`src/rtl/commit_unit.sv`:
```
// commit_unit: in-order ROB-head retirement with register writes, store handshake and exception flush
module commit_unit #(
    parameter int BITWIDTH = 32,
    parameter logic [BITWIDTH-1:0] EXC_VECTOR = BITWIDTH'(32'h0000_0100)
) (
    input  logic                clk,
    input  logic                rst,
    input  logic                head_valid,
    input  logic                head_done,
    input  logic [BITWIDTH-1:0] head_dest_id,
    input  logic [BITWIDTH-1:0] head_dest_val,
    input  logic [BITWIDTH-1:0] head_pc,
    input  logic                head_is_store,
    input  logic [BITWIDTH-1:0] head_store_addr,
    input  logic [BITWIDTH-1:0] head_store_data,
    input  logic                head_exception,
    output logic                head_pop,
    output logic                rf_we,
    output logic [BITWIDTH-1:0] rf_waddr,
    output logic [BITWIDTH-1:0] rf_wdata,
    output logic                st_valid,
    output logic [BITWIDTH-1:0] st_addr,
    output logic [BITWIDTH-1:0] st_data,
    input  logic                st_ready,
    output logic                flush,
    output logic [BITWIDTH-1:0] redirect_pc,
    output logic [BITWIDTH-1:0] epc,
    output logic [BITWIDTH-1:0] retired_count
);
    typedef enum logic [1:0] {RUN, STORE_WAIT, FLUSH} state_t;
    state_t state;
    logic   ready_head;
    assign ready_head = head_valid && head_done;
    // ALU heads retire immediately; stores retire on the memory handshake; exceptions never pop
    assign head_pop = !rst && ((state == RUN && ready_head && !head_exception && !head_is_store) ||
                               (state == STORE_WAIT && st_ready));
    // retirement FSM with registered commit outputs
    always_ff @(posedge clk) begin
        if (rst) begin
            state         <= RUN;
            rf_we         <= 1'b0;
            rf_waddr      <= '0;
            rf_wdata      <= '0;
            st_valid      <= 1'b0;
            st_addr       <= '0;
            st_data       <= '0;
            flush         <= 1'b0;
            redirect_pc   <= '0;
            epc           <= '0;
            retired_count <= '0;
        end else begin
            rf_we         <= 1'b0;
            flush         <= 1'b0;
            retired_count <= retired_count + BITWIDTH'(head_pop);
            case (state)
                RUN: begin
                    if (ready_head && head_exception) begin
                        epc         <= head_pc;
                        redirect_pc <= EXC_VECTOR;
                        flush       <= 1'b1;
                        state       <= FLUSH;
                    end else if (ready_head && head_is_store) begin
                        st_valid <= 1'b1;
                        st_addr  <= head_store_addr;
                        st_data  <= head_store_data;
                        state    <= STORE_WAIT;
                    end else if (ready_head) begin
                        rf_we    <= head_dest_id != '0;
                        rf_waddr <= head_dest_id;
                        rf_wdata <= head_dest_val;
                    end
                end
                STORE_WAIT: begin
                    if (st_ready) begin
                        st_valid <= 1'b0;
                        state    <= RUN;
                    end
                end
                default: state <= RUN;
            endcase
        end
    end
endmodule

```
`config.mk`:
```
export PLATFORM = asap7
export DESIGN_NAME = commit_unit
export DESIGN_NICKNAME = d
export VERILOG_FILES = /design/src/rtl/commit_unit.sv
export SDC_FILE = /design/constraint.sdc
export NUM_CORES = 1
export LEC_CHECK = 0
export BUFFER_PORTS_ARGS = -buffer_cell BUFx2_ASAP7_75t_R
export CAP_MARGIN = 10
export CELL_PAD_IN_SITES_DETAIL_PLACEMENT = 0
export CELL_PAD_IN_SITES_GLOBAL_PLACEMENT = 1
export CORE_MARGIN = 1
export CORE_UTILIZATION = 38
export CORNER = WC
export DETAILED_ROUTE_END_ITERATION = 6
export PLACE_DENSITY = 0.84
export SLEW_MARGIN = 20
export SYNTH_ARGS = -nofsm -noshare
export SYNTH_HDL_FRONTEND = slang
export SYNTH_SLANG_ARGS = --single-unit
```
`constraint.sdc`:
```
# times in ps, capacitances in fF
create_clock -name clk -period 497 [get_ports clk]
set_input_delay 124.25 -clock clk [delete_from_list [all_inputs] [get_ports clk]]
set_output_delay 124.25 -clock clk [all_outputs]
set_load 0.5 [all_outputs]
```
==> results.json, run 1 <==
{
  "dr_wl_m4_um": 430,
  "stdcell_count": 1494,
  "cts_tree": "built",
  "core_um2": 352.1,
  "yosysMostFrequentCell": "BUFx2",
  "initial_core_util_pct": 38.68,
  "multi_input_area_um2": 50.37,
  "dr.pass1.iters": 3,
  "grt_max_degree": 95,
  "synth-seq-cells": 198,
  "peakVddDrop_mv": 3.139,
  "place_congestion": 0.5745,
  "num_io_pins": 395,
  "synthDominantCellAreaShare_pct": 42.39,
  "end_kind": "primary output",
  "synth_area_um2": 136.2,
  "drt-initial-drc-count": 207,
  "synth_comb_area_leader": "buffers and inverters",
  "fill_cells": 1824,
  "drv_slew": 0,
  "async_reset_ff_share_pct": 0,
  "ant_nets": 0,
  "viasPerCell": 6.524,
  "grt_overflow": 0,
  "synth_flop_cell": "DFFHQNx1",
  "place_inst": 1460,
  "drive_above_1_share_pct": 51.92,
  "cap_viol_max_count": 0,
  "cp_max_fo": 3,
  "dieArea_um2": 438.1,
  "synth_fa_ha_area_share_pct": 0,
  "yosys-top-cells-area": "DFFHQNx1, OA211x2, BUFx2",
  "post-route-period-util_pct": 106.2,
  "clock.fmax_mhz": 1894,
  "synth_area_per_cell_um2": 0.1186,
  "ff_latch_area_um2": 57.74,
  "max_slew_margin_pct": 24.82,
  "critPathRequiredTime_ps": 373,
  "vias": 9747,
  "ys_top_cells_by_count": "BUFx2, INVx1, DFFHQNx1, OA211x2, NAND2x1",
  "worst_slew_pin_slew_ps": 240.6,
  "cts-root-buf": "BUFx4",
  "rrSetupSlack_ps": 31,
  "ys_seq_area_share_pct": 42.39,
  "outcome": "finished with violations",
  "synth_xor_xnor_area_share_pct": 0.8242,
  "grt_pass1_vias": 9218,
  "arrival_ps": 404,
  "cp-start-kind": "flop",
  "synth_largest_area_cell": "DFFHQNx1",
  "cts.htree.levels": 4,
  "grt_pass1_wl_mm": 4.809,
  "yosysWarnings": 1,
  "cts_made_buffers": 17,
  "drt_wl_total_mm": 3.175,
  "hpwl_mm": 2.411,
  "power_leakage_nw": 2291,
  "synth_compound_area_share_pct": 20.49,
  "min_period_ps": 527.9,
  "post-place-ws_ps": 5.098,
  "die_x_um": 20.93,
  "drc": 0,
  "rsz0062_at_grt": "yes",
  "diodes": 0,
  "clock_latency_ps": 129,
  "finalSetupViolCount": 1,
  "final_core_util_pct": 45.44,
  "die_h_um": 20.93,
  "drt-m2-wl_mm": 1.175,
  "final_nets": 1510,
  "finalHoldViolations": 0,
  "num_rows": 69,
  "finalClockSkew_ps": 8.944,
  "violations": "negative setup slack",
  "numPortBuffers": 363,
  "synthCells": 1148,
  "syn_to_final_growth_pct": 17.46,
  "hold_path_class": "input port to flop",
  "grt.total_usage_pct": 8.649,
  "clk_pin_slew_ps": 31,
  "dr_wl_m3_mm": 1.309,
  "cts_sinks": 198,
  "layout_setup_ws_ps": -30.92,
  "ys_types": 30,
  "wl_per_cell_um": 2.125,
  "criticalPathCategory": "flop to primary output",
  "clockBufferDepth": 2,
  "synth-simple-area-share_pct": 15.55,
  "pwr_density_cell_nw_per_um2": 5148
}
-- power breakdown --
group	internal [W]	total, W	switching [W]
registers	0.000388	0.000393	0.00000513
clock network	0.000200	0.000344	0.000144
logic	0.0000496	0.0000865	0.0000352
-- layout by cell type (no fill, tap or decap), types with 2 or more instances in the layout --
cell type	netlist	final
BUFx2	252	387
INVx1	205	204
DFFHQNx1	198	198
OA211x2	163	163
NAND2x1	69	69
OR2x2	66	66
AO21x1	37	37
TIELOx1	1	31
OR3x1	20	19
OR4x1	19	19
BUFx10	0	18
OAI21x1	16	16
AOI21x1	15	15
NOR2x1	14	14
AND3x1	13	13
OR5x1	10	10
BUFx6f	1	10
OA21x2	8	8
BUFx3	7	8
XNOR2x2	7	7
AND2x2	7	7
OR4x2	4	4
BUFx24	0	4
AO211x2	3	3
AOI211x1	3	3
AND4x1	4	3
CKINVDCx5p33	0	2
BUFx4f	1	2
INVx3	0	2
INVx6	0	2
BUFx5	0	2
-- layer usage --
layer	global-route usage, %	vias to the layer above	share of wire, %
M1	-	3884	-
M2	18.22	4928	37
M3	15.05	683	41
M4	5.424	252	14
M5	4.377	0	8.2
M6	0	0	0
M7	0	-	0
-- logic make-up (layout without fill, tap and decap cells) --
group	Yosys count	count (layout)
buf+inv	466	644
simple gates	231	231
other cells	1	31
flops	198	198
compound gates	245	245
xor+xnor	7	7
-- layout make-up --
type	count	share of cell area (%)
inverter	205	5.632
clock buffer	25	3.600
multi-input combinational	483	31.49
tie	31	0.8475
timing repair buffer	407	19.13
tap	138	2.515
clock inverter	7	0.7017
sequential	198	36.09
-- state kept, by name, summed over array words and instances, names as in the netlist --
| name | count |
|---|---|
| st_valid | 1 |
| state | 2 |
| epc | 32 |
| retired_count | 32 |
| flush | 1 |
| st_data | 32 |
| rf_wdata | 32 |
| rf_we | 1 |
| redirect_pc | 1 |
| st_addr | 32 |
| rf_waddr | 32 |
-- path summary, 6_finish.rpt --
kind	startpoint	endpoint	cells past startpoint
setup / recovery	state[1]	head_pop	5
setup reg to reg	state[1]	epc[29]	6
hold / removal	head_dest_val[21]	rf_wdata[21]	2
hold reg to reg	redirect_pc[8]	redirect_pc[8]	1
-- worst max-delay path: stages (launching register included) --
cell	delay (ps)
DFFHQNx1	98
AND4x2	75
NAND3x2	19
AO21x1	41
INVx1	16
BUFx3	25
-- metrics by stage --
stage	total power, W	TNS, ps	cell area [um^2]	hold WS (ps)
2_1_floorplan	0.0004706	0	137.5	76.73
3_3_place_gp	0.0004928	0	152.8	79.71
3_5_place_dp	0.0004932	0	152.8	80.07
4_1_cts	0.0008297	-43.11	160.0	34.82
5_1_grt	0.0008461	-60.06	160.0	28.10
6_report	0.0008236	-30.92	160.0	40.35
-- what timing repair did --
item,CTS,global route
pin swaps,3,0
cloned,0,0
setup buffers,2,0
hold buffers,0,0
gates resized for setup,4,0
endpoints found under the setup margin,1,1
Note: power is estimated with default switching activity, not from simulation.
==> run 2: changes to the inputs <==
==> constraint.sdc (replaced) <==
# times in ps, capacitances in fF
create_clock -name clk -period 497 [get_ports clk]
set_input_delay 99.4 -clock clk [delete_from_list [all_inputs] [get_ports clk]]
set_output_delay 99.4 -clock clk [all_outputs]
set_load 0.5 [all_outputs]
==> run 2 against run 1 <==
  * The flow now finishes without violations
  * Via count increased by 0.14%
  * Critical endpoint unchanged
  * Worst setup slack gained 50 ps
  * Fmax grew 10%
  * Non-clock buffer count down 12
  * Clock skew up 0.78 ps
  * Cell area decreased by 1.1%
  * Sequential power barely moved
  * Sequential cell count stayed put
  * Largest power group unchanged
  * Die area unchanged
  * Highest routed layer is now M7
  * Clock power is 2% lower
  * Count of clock-buffer cells in the layout decreased by 1
==> results.json, run 2 (synthesis results as in run 1) <==
{
  "num_io_pins": 395,
  "arrival_ps": 379,
  "path_cells": "AND4x2 -> NAND3x1 -> AO21x1 -> INVx1 -> BUFx3",
  "startpoint": "state[1]",
  "vias": 9761,
  "critPathRequiredTime_ps": 398,
  "grt_pass1_vias": 9279,
  "postCtsHoldBufs": 0,
  "place_congestion": 0.5686,
  "syn_to_final_growth_pct": 16.17,
  "drv_slew": 0,
  "cp_max_fo": 3,
  "grt_overflow": 0,
  "drt-initial-drc-count": 278,
  "dieArea_um2": 438.1,
  "stdcell_count": 1482,
  "layout_setup_ws_ps": 18.74,
  "dr_wl_m4_um": 438,
  "power_leakage_nw": 2250,
  "cp_slowest_cell": "DFFHQNx1",
  "post-route-period-util_pct": 96.23,
  "final_cell_mix": "BUFx2, INVx1, DFFHQNx1",
  "cts_made_buffers": 17,
  "cp-start-kind": "flop",
  "grt.total_usage_pct": 8.629,
  "numPortBuffers": 363,
  "worstReg2RegStart": "state[0]",
  "min_from": "rst",
  "dr.pass1.iters": 4,
  "drt-m2-wl_mm": 1.134,
  "die_h_um": 20.93,
  "die_x_um": 20.93,
  "max_slew_margin_pct": 18.58,
  "final_common_cell": "BUFx2",
  "end_kind": "primary output",
  "finalClockSkew_ps": 9.722,
  "cts.htree.levels": 4,
  "min_period_ps": 478.3,
  "rsz0062_at_grt": "yes",
  "post-place-ws_ps": 30.31,
  "finalHoldViolations": 0,
  "rrSetupSlack_ps": 41,
  "grt_pass1_wl_mm": 4.786,
  "wl_per_cell_um": 2.148,
  "viasPerCell": 6.586,
  "grt_max_degree": 99,
  "cts_tree": "built",
  "cts_sinks": 198,
  "worst_slew_pin_slew_ps": 260.5,
  "clockBufferDepth": 2,
  "diodes": 0,
  "peakVddDrop_mv": 2.957,
  "drive_above_1_share_pct": 51.41,
  "clock_latency_ps": 129,
  "cap_viol_max_count": 0,
  "place_inst": 1446,
  "drt_wl_total_mm": 3.184,
  "crit_path_max_incr_delay_ps": 88,
  "final_nets": 1498,
  "core_um2": 352.1,
  "finalSetupTns_ps": 0,
  "worst-path-buf-inv": 2,
  "num_rows": 69,
  "place_area_um2": 151.4,
  "outcome": "finished, final reports clean",
  "crit_family": "flip-flops",
  "fill_cells": 1825,
  "hold_path_class": "input port to flop",
  "pwr_density_cell_nw_per_um2": 5156,
  "initial_core_util_pct": 38.68,
  "dr_wl_m3_mm": 1.354,
  "ant_nets": 0,
  "clk_pin_slew_ps": 27,
  "clock.fmax_mhz": 2091,
  "finalSetupViolCount": 0,
  "hpwl_mm": 2.397,
  "cts-root-buf": "BUFx4",
  "criticalPathCategory": "flop to primary output",
  "finalInstanceArea_um2": 158.2,
  "drc": 0
}
run 2: path summary, 6_finish.rpt:
| kind | end | depth (start not counted) |
|---|---|---|
| max | head_pop | 5 |
| min reg2reg | redirect_pc[8] | 1 |
| min | redirect_pc[8] | 2 |
| max reg2reg | retired_count[10] | 6 |
run 2: repair_timing:
item                                    4_1_cts  5_1_grt
pin swaps                                     3        2
endpoints found under the setup margin        1        1
setup buffers                                 4        1
gates resized for setup                       3        0
run 2: layer usage:
layer  global-route usage, %  vias to the layer above  share of wire (%)
M7                    0.1034                        -               0.13
M6                         0                        2              0.031
M5                     4.041                        4                7.9
M4                     5.550                      258                 14
M3                     15.46                      680                 43
M2                     17.74                     4956                 36
M1                         -                     3861                  -
run 2: power by group:
part           switching (W)  leakage (nW)  internal [W]
clock network       0.000144           130      0.000193
registers         0.00000509           512      0.000388
logic              0.0000349          1610     0.0000489
run 2: area by class of cell:
| class | count | area (um^2) | share of cell area, % |
|---|---|---|---|
| clock buffer | 24 | 5.511 | 3.483 |
| inverter | 205 | 9.010 | 5.694 |
| timing repair buffer | 395 | 29.34 | 18.54 |
| sequential | 198 | 57.74 | 36.49 |
| tap | 138 | 4.024 | 2.543 |
| clock inverter | 8 | 1.021 | 0.6450 |
| tie | 31 | 1.356 | 0.8569 |
| multi-input combinational | 483 | 50.24 | 31.75 |
run 2: per-stage QoR:
step,hold slack (ps),total power (W),util (%)
6_report,13.98,0.0008159,44.94
5_1_grt,5.070,0.0008366,44.94
4_1_cts,9.766,0.0008211,44.96
3_5_place_dp,79.74,0.0004921,43.01
3_3_place_gp,79.33,0.0004915,43.01
2_1_floorplan,76.73,0.0004706,-
==> run 3: changes to the inputs <==
PLACE_DENSITY = 0.83   (was 0.84)
SLEW_MARGIN = not set   (was 20)
==> run 3 against run 2 <==
  * The flow now finishes with violations (negative setup slack)
  * Largest power group unchanged
  * Power shrank 2.8%
  * Final cell count is 0.34% higher
  * Sequential share of layout area is 0.22 points lower
  * Fmax fell by 5.7%
  * Largest cell class unchanged
  * Critical path depth stayed put
  * Sequential power hardly changed
  * Die area stayed put
==> results.json, run 3 (synthesis results as in run 1) <==
{
  "peakVddDrop_mv": 2.111,
  "max_slew_margin_pct": 16.42,
  "syn_to_final_growth_pct": 16.89,
  "holdWs_ps": 10.59,
  "cts-root-buf": "BUFx4",
  "cap_viol_max_count": 0,
  "dieArea_um2": 438.1,
  "min_period_ps": 507.1,
  "worst-path-buf-inv": 2,
  "drc": 0,
  "postCtsHoldBufs": 0,
  "grt.total_usage_pct": 8.642,
  "violations": "negative setup slack",
  "stdcell_count": 1487,
  "ant_nets": 0,
  "clock.fmax_mhz": 1972,
  "finalClockSkew_ps": 9.227,
  "num_io_pins": 395,
  "die_h_um": 20.93,
  "final_nets": 1503,
  "worst_slew_pin_slew_ps": 267.4,
  "clk_pin_slew_ps": 27,
  "initial_core_util_pct": 38.68,
  "outcome": "finished with violations",
  "place_inst": 1453,
  "cts.htree.levels": 4,
  "final_core_util_pct": 45.22,
  "internal_power_w": 0.0006013,
  "post-route-period-util_pct": 102.0,
  "hold_path_class": "input port to flop",
  "die_x_um": 20.93,
  "diodes": 0,
  "p_seq_share_pct": 49.6,
  "crit_path_max_incr_delay_ps": 100,
  "cts_tree": "built",
  "grt_overflow": 0,
  "numPortBuffers": 363,
  "wl_per_cell_um": 2.153,
  "cp_max_fo": 4,
  "switchingPower_w": 0.0001896,
  "hpwl_mm": 2.433,
  "place_area_um2": 152.1,
  "clockBufferDepth": 2,
  "pwr_density_cell_nw_per_um2": 4982,
  "place_congestion": 0.5653,
  "rsz0062_at_grt": "yes",
  "path_cells": "AND4x2 -> NAND3x2 -> AO21x1 -> INVx1 -> BUFx3",
  "finalInstanceArea_um2": 159.2,
  "clock_power_share_pct": 39.5,
  "grt_pass1_vias": 9383,
  "switching_share_pct": 23.90,
  "grt_pass1_wl_mm": 4.800,
  "criticalPathCategory": "flop to primary output",
  "drv_slew": 0,
  "cp-start-kind": "flop",
  "layout_setup_ws_ps": -10.06,
  "vias": 9825,
  "cts_sinks": 198,
  "cts_made_buffers": 17,
  "viasPerCell": 6.607,
  "combPwrFrac_pct": 10.9,
  "final_cell_mix": "BUFx2, INVx1, DFFHQNx1",
  "drt-initial-drc-count": 254,
  "clock_latency_ps": 130,
  "fill_cells": 1789,
  "drt_wl_total_mm": 3.201,
  "core_um2": 352.1,
  "crit_family": "flip-flops",
  "finalHoldViolations": 0,
  "grt_max_degree": 109,
  "power_leakage_nw": 2251,
  "arrival_ps": 408,
  "final_common_cell": "BUFx2",
  "dr.pass1.iters": 4,
  "cp_slowest_cell": "DFFHQNx1",
  "critPathRequiredTime_ps": 398,
  "drive_above_1_share_pct": 51.74,
  "end_kind": "primary output",
  "num_rows": 69,
  "finalSetupViolCount": 1
}
run 3: timing repair:
action | CTS | global route
setup buffers | 1 | 1
setup endpoints to repair | 1 | 1
gates resized for setup | 4 | 1
pin swaps | 3 | 2
run 3: metal layers:
layer	share of wire, %	routed length [um]	global-route usage [%]
M6	0.031	1	0
M2	35	1131	17.57
M3	43	1367	15.31
M4	14	450	5.961
M5	7.8	250	4.153
M7	0	0	0
run 3: path summary, 6_finish.rpt:
kind / startpoint / to / slack [ps] / depth (start not counted)
min: rst / redirect_pc[8] / 11 / 2
max reg2reg: state[1] / st_addr[2] / 20 / 7
min reg2reg: redirect_pc[8] / redirect_pc[8] / 81 / 1
max: state[1] / head_pop / -10 / 5
run 3: power groups by stage:
stage	Sequential, W	Combinational (W)	Clock, W
final	0.000393	0.0000861	0.000314
after floorplan	0.000406	0.0000643	0
after detailed placement	0.000407	0.0000858	0
after global placement	0.000407	0.0000855	0
after CTS	0.000394	0.0000866	0.000318
after global routing	0.000394	0.0000913	0.000331
run 3: layout make-up:
cell class | count | area (um^2) | share of cell area [%]
well taps | 138 | 4.024 | 2.527
flip-flops and latches | 198 | 57.74 | 36.26
repair buffers | 400 | 29.89 | 18.77
clock buffers | 21 | 4.564 | 2.866
inverters | 205 | 9.010 | 5.659
multi-input cells | 483 | 50.39 | 31.65
tie cells | 31 | 1.356 | 0.8516
clock inverters | 11 | 2.245 | 1.410
run 3: through the flow:
step	setup WS [ps]	total power, W	TNS [ps]
3_5_place_dp	24.74	0.0004926	0
2_1_floorplan	48.65	0.0004706	0
3_3_place_gp	24.18	0.0004923	0
5_1_grt	-33.65	0.0008158	-33.65
6_report	-10.06	0.0007932	-10.06
4_1_cts	-22.63	0.0007985	-22.63
